### config.mk
export PLATFORM = ihp-sg13g2
export DESIGN_NAME = mem_stage_flat
export DESIGN_NICKNAME = d
export VERILOG_FILES = /design/src/rtl/mem_stage_pkg.sv /design/src/rtl/mem_stage_if.sv /design/src/rtl/mem_stage_load_extract.sv /design/src/rtl/mem_stage.sv /design/src/flat_wrapper.sv
export SDC_FILE = /design/constraint.sdc
export NUM_CORES = 1
export LEC_CHECK = 0
export BUFFER_PORTS_ARGS = -buffer_cell sg13g2_buf_4
export CAP_MARGIN = 20
export CORE_MARGIN = 24
export CORE_UTILIZATION = 40
export DETAILED_ROUTE_END_ITERATION = 12
export PLACE_DENSITY = 0.64
export SYNTH_ARGS = -nofsm -noshare
export SYNTH_HDL_FRONTEND = slang
export SYNTH_SLANG_ARGS = --single-unit
### constraint.sdc
create_clock -name CLK -period 1.9 [get_ports CLK]
set_input_delay 0 -clock CLK [delete_from_list [all_inputs] [get_ports CLK]]
set_output_delay 0 -clock CLK [all_outputs]
set_load 0.02 [all_outputs]
### src/rtl/mem_stage_pkg.sv
// mem_stage_pkg: shared constants and helpers for the memory/write-back stage.
//   - funct3 access-size encodings (F3_*)
//   - FSM state encoding (ST_IDLE, ST_REQ)
//   - byte-strobe base patterns (STRB_*)
//   - is_aligned()   : alignment / legality check of an access
//   - byte_strobe()  : byte-enable pattern for an access at a given offset
package mem_stage_pkg;

    localparam logic [2:0] F3_B  = 3'b000;
    localparam logic [2:0] F3_H  = 3'b001;
    localparam logic [2:0] F3_W  = 3'b010;
    localparam logic [2:0] F3_D  = 3'b011;
    localparam logic [2:0] F3_BU = 3'b100;
    localparam logic [2:0] F3_HU = 3'b101;
    localparam logic [2:0] F3_WU = 3'b110;

    localparam logic [0:0] ST_IDLE = 1'b0;
    localparam logic [0:0] ST_REQ  = 1'b1;

    localparam logic [7:0] STRB_B = 8'h01;
    localparam logic [7:0] STRB_H = 8'h03;
    localparam logic [7:0] STRB_W = 8'h0F;
    localparam logic [7:0] STRB_D = 8'hFF;

    // funct3=111 has no defined size; it is reported as not aligned so the
    // stage rejects it exactly like a misaligned access.
    function automatic logic is_aligned(input logic [2:0] f3, input logic [2:0] off);
        logic ok;
        case (f3)
            F3_B, F3_BU: ok = 1'b1;
            F3_H, F3_HU: ok = (off[0] == 1'b0);
            F3_W, F3_WU: ok = (off[1:0] == 2'b00);
            F3_D:        ok = (off == 3'b000);
            default:     ok = 1'b0;
        endcase
        return ok;
    endfunction

    // Only called for aligned accesses, so the shift never pushes set bits out.
    function automatic logic [7:0] byte_strobe(input logic [2:0] f3, input logic [2:0] off);
        logic [7:0] s;
        case (f3[1:0])
            2'b00:   s = STRB_B << off;
            2'b01:   s = STRB_H << off;
            2'b10:   s = STRB_W << off;
            default: s = STRB_D;
        endcase
        return s;
    endfunction

endpackage

### src/rtl/mem_stage_if.sv
// mem_stage_if: word-addressed data-memory request/ready bus.
//   mem_req   : request valid (master -> slave)
//   mem_we    : 1 = write
//   mem_addr  : 8-byte aligned word address
//   mem_wdata : store data already shifted to its byte lane
//   mem_wstrb : byte enables
//   mem_ready : request accepted this cycle; mem_rdata valid in the same cycle
//   mem_rdata : read word
interface mem_stage_if #(
    parameter int XLEN = 64
);
    logic            mem_req;
    logic            mem_we;
    logic [XLEN-1:0] mem_addr;
    logic [XLEN-1:0] mem_wdata;
    logic [7:0]      mem_wstrb;
    logic            mem_ready;
    logic [XLEN-1:0] mem_rdata;

    modport master (
        output mem_req,
        output mem_we,
        output mem_addr,
        output mem_wdata,
        output mem_wstrb,
        input  mem_ready,
        input  mem_rdata
    );

    modport slave (
        input  mem_req,
        input  mem_we,
        input  mem_addr,
        input  mem_wdata,
        input  mem_wstrb,
        output mem_ready,
        output mem_rdata
    );
endinterface

### src/rtl/mem_stage_load_extract.sv
// load_extract: combinational byte-lane extraction for loads.
//   i_rdata  : 64-bit word returned by memory
//   i_off    : byte offset of the access inside the word
//   i_funct3 : access size / signedness
//   o_data   : selected lane, sign-extended for B/H/W, zero-extended for
//              BU/HU/WU/D; 0 for the illegal encoding
module load_extract
    import mem_stage_pkg::*;
(
    input  logic [63:0] i_rdata,
    input  logic [2:0]  i_off,
    input  logic [2:0]  i_funct3,
    output logic [63:0] o_data
);

    logic [63:0] w_shifted;

    assign w_shifted = i_rdata >> {i_off, 3'b000};

    always_comb begin
        o_data = '0;
        case (i_funct3)
            F3_B:    o_data = {{56{w_shifted[7]}},  w_shifted[7:0]};
            F3_H:    o_data = {{48{w_shifted[15]}}, w_shifted[15:0]};
            F3_W:    o_data = {{32{w_shifted[31]}}, w_shifted[31:0]};
            F3_D:    o_data = w_shifted;
            F3_BU:   o_data = {56'd0, w_shifted[7:0]};
            F3_HU:   o_data = {48'd0, w_shifted[15:0]};
            F3_WU:   o_data = {32'd0, w_shifted[31:0]};
            default: o_data = '0;
        endcase
    end

endmodule

### src/rtl/mem_stage.sv
// mem_stage: memory / write-back pipeline stage.
//   CLK, RST          : clock (rising edge), synchronous active-high reset
//   alu_res           : write-back value, or effective address for memory ops
//   alu_write_back_en : write-back request for non-memory ops
//   rd_i              : destination register
//   load_flag_i       : 1 = load, 0 = store (with mem_en_i)
//   mem_en_i          : memory op present
//   funct3            : access size / signedness
//   store_data        : rs2 value for stores
//   mem               : data-memory bus (master side)
//   stall             : upstream must hold its inputs (combinational)
//   wb_en/wb_rd/wb_data : register-file write port
//   bus_err           : one-cycle pulse on misaligned/illegal access or timeout
// Non-memory ops reach write-back one cycle later. Aligned memory ops are
// latched and issued from REQ until mem_ready or TIMEOUT cycles elapse.
module mem_stage
    import mem_stage_pkg::*;
#(
    parameter int XLEN    = 64,
    parameter int TIMEOUT = 255
) (
    input  logic              CLK,
    input  logic              RST,
    input  logic [XLEN-1:0]   alu_res,
    input  logic              alu_write_back_en,
    input  logic [4:0]        rd_i,
    input  logic              load_flag_i,
    input  logic              mem_en_i,
    input  logic [2:0]        funct3,
    input  logic [XLEN-1:0]   store_data,
    mem_stage_if.master       mem,
    output logic              stall,
    output logic              wb_en,
    output logic [4:0]        wb_rd,
    output logic [XLEN-1:0]   wb_data,
    output logic              bus_err
);

    // The counter only needs to reach TIMEOUT-1: that is the last REQ cycle.
    localparam int CNT_W = (TIMEOUT > 1) ? $clog2(TIMEOUT) : 1;
    localparam logic [CNT_W-1:0] CNT_LAST = CNT_W'(TIMEOUT - 1);

    logic [0:0]      r_state;
    logic [CNT_W-1:0] r_cnt;
    logic            r_we;
    logic            r_load;
    logic [XLEN-1:0] r_addr;
    logic [XLEN-1:0] r_wdata;
    logic [7:0]      r_wstrb;
    logic [4:0]      r_rd;
    logic [2:0]      r_f3;
    logic [2:0]      r_off;
    logic            r_wb_en;
    logic [4:0]      r_wb_rd;
    logic [XLEN-1:0] r_wb_data;
    logic            r_bus_err;

    logic [2:0]      w_off;
    logic            w_aligned;
    logic            w_idle;
    logic            w_in_req;
    logic            w_issue;
    logic            w_timeout;
    logic [63:0]     w_ext;

    assign w_off     = alu_res[2:0];
    assign w_aligned = is_aligned(funct3, w_off);
    assign w_idle    = (r_state == ST_IDLE);
    assign w_in_req  = (r_state == ST_REQ);
    assign w_issue   = w_idle && mem_en_i && w_aligned;
    // mem_ready wins over timeout on the last REQ cycle.
    assign w_timeout = w_in_req && !mem.mem_ready && (r_cnt == CNT_LAST);

    load_extract u_load_extract (
        .i_rdata  (mem.mem_rdata),
        .i_off    (r_off),
        .i_funct3 (r_f3),
        .o_data   (w_ext)
    );

    // A rejected access does not stall: it retires at once as a bus error.
    assign stall = w_issue || (w_in_req && !mem.mem_ready && !w_timeout);

    always_ff @(posedge CLK) begin
        if (RST) begin
            r_state   <= ST_IDLE;
            r_cnt     <= '0;
            r_we      <= 1'b0;
            r_load    <= 1'b0;
            r_addr    <= '0;
            r_wdata   <= '0;
            r_wstrb   <= '0;
            r_rd      <= '0;
            r_f3      <= '0;
            r_off     <= '0;
            r_wb_en   <= 1'b0;
            r_wb_rd   <= '0;
            r_wb_data <= '0;
            r_bus_err <= 1'b0;
        end else begin
            r_wb_en   <= 1'b0;
            r_bus_err <= 1'b0;
            case (r_state)
                ST_IDLE: begin
                    if (!mem_en_i) begin
                        r_wb_en   <= alu_write_back_en;
                        r_wb_rd   <= rd_i;
                        r_wb_data <= alu_res;
                    end else if (w_aligned) begin
                        r_state <= ST_REQ;
                        r_cnt   <= '0;
                        r_we    <= !load_flag_i;
                        r_load  <= load_flag_i;
                        r_addr  <= {alu_res[XLEN-1:3], 3'b000};
                        r_wdata <= store_data << {w_off, 3'b000};
                        r_wstrb <= byte_strobe(funct3, w_off);
                        r_rd    <= rd_i;
                        r_f3    <= funct3;
                        r_off   <= w_off;
                    end else begin
                        r_bus_err <= 1'b1;
                    end
                end
                default: begin
                    if (mem.mem_ready) begin
                        r_state <= ST_IDLE;
                        if (r_load) begin
                            r_wb_en   <= 1'b1;
                            r_wb_rd   <= r_rd;
                            r_wb_data <= w_ext;
                        end
                    end else if (w_timeout) begin
                        r_state   <= ST_IDLE;
                        r_bus_err <= 1'b1;
                    end else begin
                        r_cnt <= r_cnt + 1'b1;
                    end
                end
            endcase
        end
    end

    // Request fields come straight from the latch, so they stay stable for
    // the whole REQ phase regardless of what upstream presents.
    assign mem.mem_req   = w_in_req;
    assign mem.mem_we    = r_we;
    assign mem.mem_addr  = r_addr;
    assign mem.mem_wdata = r_wdata;
    assign mem.mem_wstrb = r_wstrb;

    assign wb_en   = r_wb_en;
    assign wb_rd   = r_wb_rd;
    assign wb_data = r_wb_data;
    assign bus_err = r_bus_err;

endmodule

### src/flat_wrapper.sv
// flat-port wrapper written by rule: the top's interface ports become plain ports
module mem_stage_flat import mem_stage_pkg::*;
#(
    parameter int XLEN    = 64,
    parameter int TIMEOUT = 255
)
  (CLK, RST, alu_res, alu_write_back_en, rd_i, load_flag_i, mem_en_i, funct3, store_data, stall, wb_en, wb_rd, wb_data, bus_err, mem_mem_req, mem_mem_we, mem_mem_addr, mem_mem_wdata, mem_mem_wstrb, mem_mem_ready, mem_mem_rdata);
  mem_stage_if #(.XLEN(XLEN)) mem_i ();
  input  logic CLK;
  input  logic RST;
  input  logic [XLEN-1:0] alu_res;
  input  logic alu_write_back_en;
  input  logic [4:0] rd_i;
  input  logic load_flag_i;
  input  logic mem_en_i;
  input  logic [2:0] funct3;
  input  logic [XLEN-1:0] store_data;
  output logic stall;
  output logic wb_en;
  output logic [4:0] wb_rd;
  output logic [XLEN-1:0] wb_data;
  output logic bus_err;
  output wire logic [$bits(mem_i.mem_req)-1:0] mem_mem_req;
  output wire logic [$bits(mem_i.mem_we)-1:0] mem_mem_we;
  output wire logic [$bits(mem_i.mem_addr)-1:0] mem_mem_addr;
  output wire logic [$bits(mem_i.mem_wdata)-1:0] mem_mem_wdata;
  output wire logic [$bits(mem_i.mem_wstrb)-1:0] mem_mem_wstrb;
  input wire logic [$bits(mem_i.mem_ready)-1:0] mem_mem_ready;
  input wire logic [$bits(mem_i.mem_rdata)-1:0] mem_mem_rdata;
  assign mem_mem_req = mem_i.mem_req;
  assign mem_mem_we = mem_i.mem_we;
  assign mem_mem_addr = mem_i.mem_addr;
  assign mem_mem_wdata = mem_i.mem_wdata;
  assign mem_mem_wstrb = mem_i.mem_wstrb;
  assign mem_i.mem_ready = mem_mem_ready;
  assign mem_i.mem_rdata = mem_mem_rdata;
  mem_stage #(.XLEN(XLEN), .TIMEOUT(TIMEOUT)) u_core (.CLK(CLK), .RST(RST), .alu_res(alu_res), .alu_write_back_en(alu_write_back_en), .rd_i(rd_i), .load_flag_i(load_flag_i), .mem_en_i(mem_en_i), .funct3(funct3), .store_data(store_data), .mem(mem_i), .stall(stall), .wb_en(wb_en), .wb_rd(wb_rd), .wb_data(wb_data), .bus_err(bus_err));
endmodule
Yosys cells after proc, flatten, opt, wreduce, memory -nomap -nowiden
Cells that the tools add are included.

Register bits after elaboration: 226. Bits of input ports: 206. Output and inout port bits: 210. Word-level logic and storage cells: 94.

Add/sub/neg operators: 1. Eq/ne operators: 20. Shift-type cells: 5. Muxes and demuxes: 30. Bitwise gates (word level): 2. Reduce and logical (&&, ||, !) cells: 22.

Operator list (number): case mux 64 bit (7 select lines) (1); two-way mux 64 bit (4); << shifter 64 x 6 -> 64 bit (1); >> shifter 64 x 6 -> 64 bit (1); two-way mux 8 bit (5); case mux 8 bit (3 select lines) (1); two-way mux 5 bit (4); == test 3 bit (second input constant) (6); two-way mux 1 bit (14); == test 3 x 2 -> 1 bit (second input constant) (4); logical NOT 3 bit (3); adder 8 x 1 -> 8 bit (second input constant) (1); == test 8 bit (second input constant) (1); != test 2 bit (second input constant) (4); << shifter 1 x 3 -> 8 bit (first input constant) (1); << shifter 2 x 3 -> 8 bit (first input constant) (1); << shifter 4 x 3 -> 8 bit (first input constant) (1); == test 3 x 1 -> 1 bit (second input constant) (2); AND reduction 3 bit (2); OR reduction 2 bit (3); logical AND 1 bit (5); logical NOT 2 bit (2); case mux 1 bit (4 select lines) (1); AND reduction 4 bit (1); 7 further kinds (11).

Depth between registers and ports, before layout
Gate-level depths: netlist of run 1.

Depth in word-level cells: 6. Mapped depth: 9. Gate-level depth less buffers: 5.

By module
A second synthesis of run 1 with hierarchy kept.

Cells, all modules: 1623. Area total of the unflattened synthesis: 26855.2 um^2.

By module, submodules not included: mem_stage (instances 1, cells an instance 1331, area each 22801.0 um^2, seq. area each 11071.5 um^2); load_extract (instances 1, cells an instance 292, area each 4054.3 um^2, seq. area each 0.0 um^2).

Worst setup path before layout of run 1
OpenSTA, ideal clock, no wires.

Path kind: register to register. From: reg u_core.r_off[1]. To: reg u_core.r_wb_data[53], in the netlist u_core.wb_data[53]. Setup time: 0.133 ns. Arrival: 1.308 ns. Data required time: 1.767 ns. Setup slack: 0.459 ns. Cell stages (with the launch flop): 9. Buffers on the path: 3. Clock period less this slack: 1.441 ns. Cell sequence: dfrbpq_1 -> buf_16 -> mux2_2 -> mux4_1 -> a21o_1 -> buf_8 -> nor3_2 -> buf_8 -> a221oi_1.

Longest elaborated chain between the ends: 5.

Ends and longest elaborated chain: start, declared (RTL line mem_stage.sv:52) `logic [2:0] r_off;`; start signal, assigned (RTL line mem_stage.sv:119) `r_off <= w_off;`; >> shifter 64 x 6 -> 64 bit (RTL line mem_stage_load_extract.sv:18) `assign w_shifted = i_rdata >> {i_off, 3'b000};`; case mux 64 bit (7 select lines) (RTL line mem_stage_load_extract.sv:22) `case (i_funct3)`; two-way mux 64 bit (RTL line mem_stage.sv:127) `if (r_load) begin`; two-way mux 64 bit (RTL line mem_stage.sv:125) `if (mem.mem_ready) begin`; two-way mux 64 bit (RTL line mem_stage.sv:103) `case (r_state)`; end signal, assigned (RTL line mem_stage.sv:108) `r_wb_data <= alu_res;`; end signal, assigned (RTL line mem_stage.sv:130) `r_wb_data <= w_ext;`; end, declared (RTL line mem_stage.sv:55) `logic [XLEN-1:0] r_wb_data;`.

No other way between the ends. The select of a mux whose other input is x is not followed. A chain may end at the register's enable or synchronous reset.

Worst setup path in the final report of run 1
From: in alu_res[0]. To: reg u_core.r_addr[7], in the netlist u_core.mem.mem_addr[7].

Longest elaborated chain between the ends: 3. Elaborated cells on any way between the ends: 5. Classes of those cells: mux: 1; bitwise: 1; reduce/logical: 3.

Ends and longest elaborated chain: start, declared (RTL line flat_wrapper.sv:11) `input logic [XLEN-1:0] alu_res;`; logical NOT 3 bit, or another cell as far along (RTL line mem_stage_pkg.sv:33) `F3_D: ok = (off == 3'b000);`; case mux 1 bit (4 select lines) * (RTL line mem_stage_pkg.sv:29) `case (f3)`; AND reduction 3 bit (no line) *; end signal, assigned (RTL line mem_stage.sv:114) `r_addr <= {alu_res[XLEN-1:3], 3'b000};`; end, declared (RTL line mem_stage.sv:47) `logic [XLEN-1:0] r_addr;`.

Every way passes the cells marked *; elsewhere a longest branch is shown, timed or not.

==> results of run 1 <==
per-stage QoR:
step                      utilization [%]  worst slack, ps
after global routing                 59.0             1.64
final                                59.0             39.3
after CTS                            59.0             39.3
after global placement               53.9              255
after detailed placement             53.9              209
after floorplan                         -              459
layout make-up:
cell class              count  area [um2]
multi-input cells        1167       12600
repair buffers            725        9160
fillers                  3298       25200
tie cells                 229        1660
clock buffers              42        1710
inverters                  19         103
flip-flops and latches    226       11100
metal layers:
metal,routed length (um),track usage (%),share of wire [%]
Metal2,40800,27.8,49
Metal3,39100,20.3,47
Metal4,3710,0.835,4.4
Metal5,71,0,0.085
registers in the layout (all words and copies together) (netlist names), 3 cells and up:
signal                flops
u_core.mem.mem_wdata     64
u_core.wb_data           64
u_core.mem.mem_addr      61
u_core.mem.mem_wstrb      8
u_core.r_cnt              8
u_core.r_rd               5
u_core.wb_rd              5
u_core.r_f3               3
u_core.r_off              3
worst max-delay path by stage:
stage,end,slack (ps),start,cells after the start
6_report,u_core.mem.mem_addr[7],40,alu_res[0],11
4_1_cts,u_core.mem.mem_addr[7],40,alu_res[0],11
2_1_floorplan,u_core.wb_data[53],460,u_core.r_off[1],8
3_3_place_gp,u_core.wb_data[1],260,u_core.r_off[1],8
5_1_grt,u_core.mem.mem_addr[7],2,alu_res[0],11
3_5_place_dp,u_core.wb_data[38],210,u_core.r_off[1],8
cells in the final DEF (no fill, tap or decap), types with 16 or more instances in the layout:
cell and instances:
sg13g2_a21o_1 16, sg13g2_a21oi_1 200, sg13g2_a221oi_1 66, sg13g2_a22oi_1 56, sg13g2_and2_1 32, sg13g2_buf_1 204, sg13g2_buf_16 33, sg13g2_buf_4 415
sg13g2_dfrbpq_1 226, sg13g2_dlygate4sd3_1 90, sg13g2_inv_1 19, sg13g2_mux2_1 111, sg13g2_mux4_1 36, sg13g2_nand2_1 265, sg13g2_nand2b_1 16, sg13g2_nand3_1 40
sg13g2_nor2_1 109, sg13g2_nor2b_1 25, sg13g2_nor3_1 60, sg13g2_o21ai_1 100, sg13g2_tiehi 226
worst max-delay path: stages:
cell and delay [ps]:
sg13g2_dlygate4sd3_1 390, sg13g2_buf_4 120, sg13g2_inv_1 190, sg13g2_a21o_1 200
sg13g2_and3_1 240, sg13g2_buf_2 190, sg13g2_buf_8 120, sg13g2_buf_1 90
sg13g2_nand2_1 70, sg13g2_a21oi_1 60, sg13g2_dlygate4sd3_1 370
cell families (layout without fill, tap and decap cells):
group,after synthesis,after routing
AOI/OAI and AO/OA,438,438
buffers and inverters,181,786
DFF,226,226
muxes,148,148
other,2,229
and+or+nand+nor,581,581
what timing repair did:
| action | CTS | global route |
|---|---|---|
| hold endpoints to repair | 143 | 0 |
| hold buffers | 90 | 0 |
| resized for setup | 0 | 1 |
| setup endpoints to repair | 0 | 1 |
where the power goes:
part	switching [W]	internal, W	total (W)
clock network	0.00153	0.00287	0.00439
registers	0.000121	0.00678	0.00690
logic	0.00112	0.00102	0.00215
==> run_summary.xml, run 1 <==
<?xml version="1.0" encoding="UTF-8"?>
<metrics>
  <group name="yosys">
    <metric name="ys_ff_latch" unit="">226</metric>
    <metric name="synth.yosys.seq_area_share" unit="%">44.1</metric>
    <metric name="synth_mux_area_share" unit="%">13.6</metric>
    <metric name="post_synth_inst_count" unit="">1576</metric>
    <metric name="synth_largest_area_cell" unit="">sg13g2_dfrbpq_1</metric>
    <metric name="yosysMostFrequentCell" unit="">sg13g2_nand2_1</metric>
    <metric name="synth_simple_gate_area_share" unit="%">18.6</metric>
    <metric name="yosys.area_share.xor_xnor" unit="%">0</metric>
    <metric name="synth_flop_cell" unit="">sg13g2_dfrbpq_1</metric>
    <metric name="synthTopCellsByArea" unit="">sg13g2_dfrbpq_1, sg13g2_mux2_1, sg13g2_nand2_1</metric>
    <metric name="synth.top_cells.by_count" unit="">sg13g2_nand2_1, sg13g2_dfrbpq_1, sg13g2_a21oi_1</metric>
    <metric name="yosysTopAreaCellShare" unit="%">44.1</metric>
    <metric name="syn-cell-area" unit="um2">25100</metric>
    <metric name="synth_comb_area_leader" unit="">simple AND/OR/NAND/NOR gates</metric>
    <metric name="synth_compound_gate_area_share" unit="%">17.9</metric>
    <metric name="synth.avg_cell_area" unit="um2">15.9</metric>
    <metric name="synth_warnings" unit="">1</metric>
    <metric name="ys_types" unit="">32</metric>
  </group>
  <group name="floorplanning">
    <metric name="floorplan.io_pins" unit="">416</metric>
    <metric name="fp_rows" unit="">65</metric>
    <metric name="start_util" unit="%">40.9</metric>
    <metric name="die_height" unit="um">299</metric>
    <metric name="chip_width" unit="um">299</metric>
    <metric name="coreArea" unit="um2">61400</metric>
    <metric name="design.die.area" unit="um2">89100</metric>
    <metric name="tap-cell-count" unit="">0</metric>
  </group>
  <group name="pwr">
    <metric name="power" unit="W">0.0134</metric>
    <metric name="power-per-cell-area" unit="nW/um2">371</metric>
    <metric name="leakagePower" unit="nW">1840</metric>
    <metric name="max-vdd-ir-drop" unit="V">0.0151</metric>
  </group>
  <group name="job">
    <metric name="maxCapViolations" unit="">0</metric>
  </group>
  <group name="critical_path">
    <metric name="type_of_the_worst_setup_path" unit="">input port to flop</metric>
    <metric name="cp.arrival" unit="ps">2040</metric>
    <metric name="reg2reg_slack" unit="ps">150</metric>
    <metric name="rr_endpoint" unit="">u_core.wb_data[38]</metric>
    <metric name="crit_path_end_kind" unit="">flop</metric>
    <metric name="required" unit="ps">2080</metric>
    <metric name="launch_point_of_the_worst_reg_to_reg_path" unit="">u_core.r_off[1]</metric>
    <metric name="cp-start-kind" unit="">input port</metric>
    <metric name="worst-path-max-fanout" unit="">8</metric>
    <metric name="register_to_register_path_depth" unit="">8</metric>
  </group>
  <group name="layout">
    <metric name="post-route-cell-area" unit="um2">36300</metric>
    <metric name="diodes" unit="">0</metric>
    <metric name="layoutNonFillerInstCount" unit="">2408</metric>
    <metric name="layout-area-overhead-vs-synth" unit="%">44.5</metric>
    <metric name="num-nets-final" unit="">2612</metric>
    <metric name="final_layout_size_suffix_gt1_share" unit="%">19.8</metric>
  </group>
  <group name="detailed_routing">
    <metric name="drc" unit="">0</metric>
    <metric name="num_vias" unit="">14600</metric>
    <metric name="finalWirelength" unit="mm">83.7</metric>
    <metric name="postRouteAntennaNets" unit="">0</metric>
    <metric name="drt-vias-per-instance" unit="">6.07</metric>
    <metric name="drt_first_iter_violations" unit="">1101</metric>
    <metric name="detail_route.first_pass.iterations" unit="">5</metric>
    <metric name="route.detailed.wl_per_inst" unit="um">34.8</metric>
  </group>
  <group name="placed_design">
    <metric name="io_buffer_count" unit="">412</metric>
    <metric name="globalplace.congestion" unit="">0.599</metric>
    <metric name="dpl_cell_area" unit="um2">33100</metric>
    <metric name="placedCellCount" unit="">2276</metric>
    <metric name="detailed_place_hpwl" unit="mm">70.4</metric>
  </group>
  <group name="min_path">
    <metric name="hold_depth" unit="">4</metric>
    <metric name="whs_endpoint" unit="">u_core.mem.mem_wstrb[1]</metric>
    <metric name="hold_path_startpoint" unit="">funct3[1]</metric>
    <metric name="hold_path.class" unit="">input port to flop</metric>
  </group>
  <group name="clock_tree">
    <metric name="ctsLongestPathBuffers" unit="">3</metric>
    <metric name="htree_num_levels" unit="">3</metric>
    <metric name="cts_made_buffers" unit="">38</metric>
    <metric name="clockRootBuffer" unit="">sg13g2_buf_8</metric>
    <metric name="clock_latency" unit="ps">300</metric>
    <metric name="cts_setup_buffers" unit="">0</metric>
    <metric name="clock_sinks" unit="">226</metric>
    <metric name="path_clk_slew" unit="ps">30</metric>
    <metric name="tritoncts" unit="">done</metric>
  </group>
  <group name="run_status">
    <metric name="outcome" unit="">complete, no violations</metric>
  </group>
  <group name="sta">
    <metric name="number_of_failing_hold_endpoints_at_the_final_stage" unit="">0</metric>
    <metric name="timing.final.setup_violations" unit="">0</metric>
    <metric name="slew_violations" unit="">0</metric>
    <metric name="relSlewSlack" unit="%">79.9</metric>
    <metric name="rsz0062_at_grt" unit="">false</metric>
    <metric name="clock_period_minus_worst_slack" unit="ps">1860</metric>
    <metric name="timing.fmax" unit="MHz">537</metric>
    <metric name="timing.final.crit_share" unit="%">97.9</metric>
    <metric name="clock_skew" unit="ps">13.6</metric>
    <metric name="setup-tns-final" unit="ps">0</metric>
    <metric name="drv_fanout" unit="">0</metric>
    <metric name="worst_slew_pin_slew" unit="ps">504</metric>
    <metric name="whs" unit="ps">32.6</metric>
  </group>
  <group name="global_routing">
    <metric name="pin_count_of_the_biggest_net_entering_global_routing" unit="">9</metric>
    <metric name="grt_pass1_vias" unit="">15400</metric>
    <metric name="globalRouteOverflowTotal" unit="">0</metric>
    <metric name="groute.usage.overall" unit="%">12.0</metric>
    <metric name="grt_pass1_wl" unit="mm">121</metric>
    <metric name="antenna_found_initial" unit="">0</metric>
  </group>
</metrics>
Note: power is estimated with default switching activity, not from simulation.
==> run 2: changes to the inputs <==
Settings changed: CORE_MARGIN 24 to unset, MAX_ROUTING_LAYER set to Metal4.
==> run 2 against run 1 <==
Net effect:
- sequential share of layout area about the same
- critical path type is now flop to flop
- global-route usage is 5.6 points higher
- clock power barely moved
- via count is 0.49% lower
- clock skew fell by 2.3 ps
- critical path depth down 1
- sequential power hardly changed
- critical endpoint is now u_core.wb_data[27]
- cell count hardly changed
==> run_summary.xml, run 2 (synthesis gave the netlist of run 1 again) <==
<?xml version="1.0" encoding="UTF-8"?>
<metrics>
  <group name="clock_tree">
    <metric name="cts_setup_buffers" unit="">0</metric>
    <metric name="post_cts_hold_buffer_count" unit="">91</metric>
    <metric name="clockRootBuffer" unit="">sg13g2_buf_8</metric>
    <metric name="cts-resized-gates" unit="">0</metric>
    <metric name="tritoncts" unit="">done</metric>
    <metric name="cts_made_buffers" unit="">38</metric>
    <metric name="path_clk_slew" unit="ps">30</metric>
    <metric name="clock_latency" unit="ps">300</metric>
    <metric name="htree_num_levels" unit="">3</metric>
    <metric name="ctsLongestPathBuffers" unit="">3</metric>
    <metric name="clock_sinks" unit="">226</metric>
  </group>
  <group name="detailed_routing">
    <metric name="route.layer.metal2.wl" unit="mm">40.8</metric>
    <metric name="drt-vias-per-instance" unit="">6.04</metric>
    <metric name="finalWirelength" unit="mm">81.8</metric>
    <metric name="num_vias" unit="">14600</metric>
    <metric name="route.metal4.wl" unit="mm">3.55</metric>
    <metric name="drc" unit="">0</metric>
    <metric name="postRouteAntennaNets" unit="">0</metric>
    <metric name="detail_route.first_pass.iterations" unit="">4</metric>
    <metric name="drt_first_iter_violations" unit="">929</metric>
    <metric name="top_layer" unit="">Metal4</metric>
    <metric name="route.detailed.wl_per_inst" unit="um">33.9</metric>
    <metric name="dr_wl_metal3" unit="mm">37.4</metric>
  </group>
  <group name="sta">
    <metric name="timing.final.crit_share" unit="%">92.2</metric>
    <metric name="clock_period_minus_worst_slack" unit="ps">1750</metric>
    <metric name="post-route-worst-setup-slack" unit="ps">149</metric>
    <metric name="number_of_failing_hold_endpoints_at_the_final_stage" unit="">0</metric>
    <metric name="timing.fmax" unit="MHz">571</metric>
    <metric name="timing.final.setup_violations" unit="">0</metric>
    <metric name="rsz0062_at_grt" unit="">false</metric>
    <metric name="worst_slew_pin_slew" unit="ps">545</metric>
    <metric name="setup-tns-final" unit="ps">0</metric>
    <metric name="clock_skew" unit="ps">11.3</metric>
    <metric name="relSlewSlack" unit="%">78.3</metric>
    <metric name="drv_fanout" unit="">0</metric>
    <metric name="slew_violations" unit="">0</metric>
  </group>
  <group name="critical_path">
    <metric name="critical-path-slowest-cell" unit="">sg13g2_dfrbpq_1</metric>
    <metric name="cp-start-kind" unit="">flop</metric>
    <metric name="crit_path_most_repeated_cell" unit="">sg13g2_buf_1</metric>
    <metric name="worst-path-max-fanout" unit="">8</metric>
    <metric name="path_cells" unit="">buf_2 &gt; buf_2 &gt; buf_1 &gt; buf_1 &gt; buf_1 &gt; nand2b_1 &gt; a21oi_1 &gt; a221oi_1 &gt; o21ai_1 &gt; a21o_1</metric>
    <metric name="critical-path-max-stage-delay" unit="ps">260</metric>
    <metric name="required" unit="ps">2080</metric>
    <metric name="cp.arrival" unit="ps">1930</metric>
    <metric name="register_to_register_path_depth" unit="">10</metric>
    <metric name="type_of_the_worst_setup_path" unit="">flop to flop</metric>
    <metric name="crit_path_end_kind" unit="">flop</metric>
  </group>
  <group name="layout">
    <metric name="fill_cell_count" unit="">3278</metric>
    <metric name="layout-area-overhead-vs-synth" unit="%">44.5</metric>
    <metric name="num-nets-final" unit="">2614</metric>
    <metric name="final_layout_size_suffix_gt1_share" unit="%">20.0</metric>
    <metric name="most_frequent_cells_in_the_layout" unit="">sg13g2_buf_4, sg13g2_nand2_1, sg13g2_dfrbpq_1, sg13g2_tiehi, sg13g2_a21oi_1</metric>
    <metric name="layoutNonFillerInstCount" unit="">2410</metric>
    <metric name="diodes" unit="">0</metric>
    <metric name="final_common_cell" unit="">sg13g2_buf_4</metric>
  </group>
  <group name="pwr">
    <metric name="net-switching-power" unit="W">0.00277</metric>
    <metric name="power.share.combinational" unit="%">15.9</metric>
    <metric name="max-vdd-ir-drop" unit="V">0.0111</metric>
    <metric name="power-per-cell-area" unit="nW/um2">370</metric>
    <metric name="clock_power_share" unit="%">32.7</metric>
    <metric name="power_frac_seq" unit="%">51.4</metric>
    <metric name="leakagePower" unit="nW">1840</metric>
    <metric name="swShare" unit="%">20.6</metric>
    <metric name="p_int" unit="W">0.0107</metric>
  </group>
  <group name="global_routing">
    <metric name="groute.usage.overall" unit="%">17.7</metric>
    <metric name="globalRouteOverflowTotal" unit="">0</metric>
    <metric name="grt_pass1_wl" unit="mm">118</metric>
    <metric name="grt_pass1_vias" unit="">15200</metric>
    <metric name="antenna_found_initial" unit="">0</metric>
    <metric name="pin_count_of_the_biggest_net_entering_global_routing" unit="">9</metric>
  </group>
  <group name="floorplanning">
    <metric name="die_height" unit="um">286</metric>
    <metric name="coreArea" unit="um2">61400</metric>
    <metric name="floorplan.io_pins" unit="">416</metric>
    <metric name="start_util" unit="%">40.9</metric>
    <metric name="design.die.area" unit="um2">81500</metric>
    <metric name="tap-cell-count" unit="">0</metric>
    <metric name="chip_width" unit="um">286</metric>
    <metric name="fp_rows" unit="">65</metric>
  </group>
  <group name="placed_design">
    <metric name="io_buffer_count" unit="">412</metric>
    <metric name="detailed_place_hpwl" unit="mm">68.2</metric>
    <metric name="placedCellCount" unit="">2277</metric>
    <metric name="globalplace.congestion" unit="">0.765</metric>
    <metric name="post-place-ws" unit="ps">202</metric>
  </group>
  <group name="min_path">
    <metric name="hold_depth" unit="">4</metric>
    <metric name="hold_path.class" unit="">input port to flop</metric>
  </group>
  <group name="run_status">
    <metric name="outcome" unit="">complete, no violations</metric>
  </group>
  <group name="job">
    <metric name="maxCapViolations" unit="">0</metric>
  </group>
</metrics>
[run 2: area by class of cell]
type	count	area, um2	share of cell area (%)
repair buffers	727	9160	25.2
inverters	19	103	0.285
multi-input cells	1167	12600	34.7
tie cells	229	1660	4.58
flip-flops and latches	226	11100	30.5
clock buffers	42	1710	4.71
[run 2: path summary, 6_finish.rpt]
check | startpoint | end | slack, ps
worst min-delay path | store_data[8] | u_core.mem.mem_wdata[8] | 60
worst min register to register | u_core.wb_data[10] | u_core.wb_data[10] | 290
worst max-delay path | u_core.r_off[1] | u_core.wb_data[27] | 150
worst max register to register | u_core.r_off[1] | u_core.wb_data[27] | 150
[run 2: through the flow]
step / hold slack [ps] / util (%) / power, W / instance area (um2)
floorplan: 106 / - / 0.00795 / 26700
global placement: 178 / 53.8 / 0.00892 / 33100
detailed placement: 180 / 53.8 / 0.00895 / 33100
CTS: 33.0 / 59.0 / 0.0134 / 36300
global route: 47.3 / 59.0 / 0.0138 / 36300
finish: 58.2 / 59.0 / 0.0134 / 36300
[run 2: power groups by stage]
stage,Clock [W],Sequential (W),Combinational (W)
2_1_floorplan,0,0.00704,0.000910
3_3_place_gp,0,0.00695,0.00197
3_5_place_dp,0,0.00696,0.00199
4_1_cts,0.00442,0.00691,0.00212
5_1_grt,0.00460,0.00693,0.00230
6_report,0.00439,0.00691,0.00214
[run 2: per-layer routing]
metal | up-vias | track usage [%]
Metal4 | 0 | 0.805
Metal3 | 423 | 21.0
Metal1 | 7265 | -
Metal5 | - | -
Metal2 | 6869 | 30.3
[run 2: critical path, delay by kind of cell, from the launching register on]
kind | cells | cell delay, ps
buffers and inverters | 5 | 850
DFF | 1 | 260
AOI/OAI and AO/OA | 4 | 430
and+or+nand+nor | 1 | 110
==> run 3: changes to the inputs <==
Settings changed: MAX_ROUTING_LAYER Metal4 to unset.
==> run 3 against run 2 <==
Net effect:
- setup slack improved by 11 ps
- clock skew rose by 4.0 ps
- critical path depth did not move
- critical endpoint unchanged
- largest cell class unchanged
==> run_summary.xml, run 3 (synthesis gave the netlist of run 1 again) <==
<?xml version="1.0" encoding="UTF-8"?>
<metrics>
  <group name="run_status">
    <metric name="outcome" unit="">complete, no violations</metric>
  </group>
  <group name="floorplanning">
    <metric name="fp_rows" unit="">65</metric>
    <metric name="die_height" unit="um">286</metric>
    <metric name="floorplan.io_pins" unit="">416</metric>
    <metric name="chip_width" unit="um">286</metric>
    <metric name="start_util" unit="%">40.9</metric>
    <metric name="design.die.area" unit="um2">81500</metric>
    <metric name="coreArea" unit="um2">61400</metric>
    <metric name="tap-cell-count" unit="">0</metric>
  </group>
  <group name="critical_path">
    <metric name="worst-path-max-fanout" unit="">8</metric>
    <metric name="type_of_the_worst_setup_path" unit="">flop to flop</metric>
    <metric name="cp.arrival" unit="ps">1920</metric>
    <metric name="critical-path-max-stage-delay" unit="ps">260</metric>
    <metric name="launch_point_of_the_worst_reg_to_reg_path" unit="">u_core.r_off[1]</metric>
    <metric name="endpoint" unit="">u_core.wb_data[27]</metric>
    <metric name="timing.critical_path.from" unit="">u_core.r_off[1]</metric>
    <metric name="register_to_register_path_depth" unit="">10</metric>
    <metric name="crit_path_most_repeated_cell" unit="">sg13g2_buf_1</metric>
    <metric name="path_cells" unit="">buf_2 &gt; buf_2 &gt; buf_1 &gt; buf_1 &gt; buf_1 &gt; nand2b_1 &gt; a21oi_1 &gt; a221oi_1 &gt; o21ai_1 &gt; a21o_1</metric>
    <metric name="rr_endpoint" unit="">u_core.wb_data[27]</metric>
    <metric name="worst-path-buf-inv" unit="">5</metric>
    <metric name="required" unit="ps">2080</metric>
    <metric name="crit_path_end_kind" unit="">flop</metric>
    <metric name="critical-path-top-delay-family" unit="">buffers and inverters</metric>
    <metric name="reg2reg_slack" unit="ps">160</metric>
    <metric name="critical-path-slowest-cell" unit="">sg13g2_dfrbpq_1</metric>
    <metric name="cp-start-kind" unit="">flop</metric>
    <metric name="critical_path_cell_count" unit="">10</metric>
  </group>
  <group name="clock_tree">
    <metric name="post_cts_hold_buffer_count" unit="">91</metric>
    <metric name="ctsLongestPathBuffers" unit="">3</metric>
    <metric name="cts_setup_buffers" unit="">0</metric>
    <metric name="cts-resized-gates" unit="">0</metric>
    <metric name="clockRootBuffer" unit="">sg13g2_buf_8</metric>
    <metric name="htree_num_levels" unit="">3</metric>
    <metric name="clock_latency" unit="ps">300</metric>
    <metric name="path_clk_slew" unit="ps">30</metric>
    <metric name="cts_made_buffers" unit="">38</metric>
    <metric name="clock_sinks" unit="">226</metric>
    <metric name="tritoncts" unit="">done</metric>
  </group>
  <group name="sta">
    <metric name="timing.final.setup_violations" unit="">0</metric>
    <metric name="clock_period_minus_worst_slack" unit="ps">1740</metric>
    <metric name="rsz0062_at_grt" unit="">false</metric>
    <metric name="worst_slew_pin_slew" unit="ps">527</metric>
    <metric name="relSlewSlack" unit="%">79.0</metric>
    <metric name="drv_fanout" unit="">0</metric>
    <metric name="number_of_failing_hold_endpoints_at_the_final_stage" unit="">0</metric>
    <metric name="timing.final.crit_share" unit="%">91.6</metric>
    <metric name="slew_violations" unit="">0</metric>
    <metric name="clock_skew" unit="ps">15.3</metric>
    <metric name="setup-tns-final" unit="ps">0</metric>
    <metric name="timing.fmax" unit="MHz">575</metric>
  </group>
  <group name="global_routing">
    <metric name="pin_count_of_the_biggest_net_entering_global_routing" unit="">9</metric>
    <metric name="antenna_found_initial" unit="">0</metric>
    <metric name="global_route.usage.metal2" unit="%">30.5</metric>
    <metric name="globalRouteOverflowTotal" unit="">0</metric>
    <metric name="grt_pass1_wl" unit="mm">118</metric>
    <metric name="top_usage_layer" unit="">Metal2</metric>
    <metric name="grt_pass1_vias" unit="">15100</metric>
    <metric name="grt_util_metal4" unit="%">0.574</metric>
    <metric name="use_metal3" unit="%">21.0</metric>
    <metric name="groute.usage.overall" unit="%">12.8</metric>
  </group>
  <group name="pwr">
    <metric name="power-per-cell-area" unit="nW/um2">370</metric>
    <metric name="leakagePower" unit="nW">1840</metric>
    <metric name="max-vdd-ir-drop" unit="V">0.0114</metric>
  </group>
  <group name="placed_design">
    <metric name="dpl_cell_area" unit="um2">33100</metric>
    <metric name="io_buffer_count" unit="">412</metric>
    <metric name="globalplace.congestion" unit="">0.608</metric>
    <metric name="detailed_place_hpwl" unit="mm">68.2</metric>
  </group>
  <group name="layout">
    <metric name="layout-area-overhead-vs-synth" unit="%">44.5</metric>
    <metric name="final_common_cell" unit="">sg13g2_buf_4</metric>
    <metric name="most_frequent_cells_in_the_layout" unit="">sg13g2_buf_4, sg13g2_nand2_1, sg13g2_dfrbpq_1, sg13g2_tiehi, sg13g2_a21oi_1</metric>
    <metric name="num-nets-final" unit="">2614</metric>
    <metric name="fill_cell_count" unit="">3278</metric>
    <metric name="final_layout_size_suffix_gt1_share" unit="%">20.0</metric>
    <metric name="multi_input_area" unit="um2">12600</metric>
    <metric name="footprint_of_the_flip_flops_and_latches" unit="um2">11100</metric>
    <metric name="diodes" unit="">0</metric>
    <metric name="post-route-cell-area" unit="um2">36300</metric>
  </group>
  <group name="min_path">
    <metric name="hold_path.class" unit="">input port to flop</metric>
    <metric name="hold_depth" unit="">4</metric>
  </group>
  <group name="detailed_routing">
    <metric name="drc" unit="">0</metric>
    <metric name="num_vias" unit="">14600</metric>
    <metric name="postRouteAntennaNets" unit="">0</metric>
    <metric name="route.detailed.wl_per_inst" unit="um">34.0</metric>
    <metric name="drt-vias-per-instance" unit="">6.06</metric>
    <metric name="drt_first_iter_violations" unit="">963</metric>
    <metric name="detail_route.first_pass.iterations" unit="">5</metric>
    <metric name="finalWirelength" unit="mm">81.8</metric>
  </group>
  <group name="job">
    <metric name="maxCapViolations" unit="">0</metric>
  </group>
</metrics>
## run 3: cell counts in the layout (fill, tap and decap cells not counted)
Identical to the previous run, type by type.
## run 3: per-layer routing
metal / vias to the layer above / wire (um) / part of all wire, %
Metal5: - / 3 / 0.0037
Metal2: 6871 / 40400 / 49
Metal3: 469 / 37500 / 46
Metal1: 7269 / - / -
Metal4: 2 / 3850 / 4.7
## run 3: worst min-delay path by stage
stage	from	endpoint	slack, ps
4_1_cts	store_data[8]	u_core.mem.mem_wdata[8]	30
2_1_floorplan	alu_res[10]	u_core.mem.mem_addr[10]	110
6_report	store_data[8]	u_core.mem.mem_wdata[8]	60
5_1_grt	mem_mem_rdata[49]	u_core.wb_data[41]	50
3_3_place_gp	alu_res[37]	u_core.mem.mem_addr[37]	180
3_5_place_dp	alu_res[47]	u_core.mem.mem_addr[47]	180
## run 3: final cells by class
| type | instances | area share [%] |
|---|---|---|
| multi-input combinational | 1167 | 34.7 |
| sequential | 226 | 30.5 |
| timing repair buffer | 727 | 25.2 |
| clock buffer | 42 | 4.71 |
| tie | 229 | 4.58 |
| inverter | 19 | 0.285 |
## run 3: where the power goes
group,internal [W],switching (W)
sequential,0.00678,0.000126
combinational,0.00102,0.00112
clock,0.00287,0.00152
total,0.0107,0.00276
## run 3: worst reg2reg max path, delay by kind of cell, from the launching register on
family | cells | stage delay (ps)
buf+inv | 5 | 850
flops | 1 | 260
compound gates | 4 | 410
simple gates | 1 | 110
## run 3: stage by stage
stage               power (W)  hold slack [ps]  util, %  setup slack [ps]  cells
finish                 0.0134             57.2     59.0               160   2410
detailed placement    0.00895              180     53.8               202   2277
floorplan             0.00795              106        -               459   1803
CTS                    0.0134             33.0     59.0               199   2410
global route           0.0138             48.4     59.0              58.8   2410
global placement      0.00892              178     53.8               238   2277
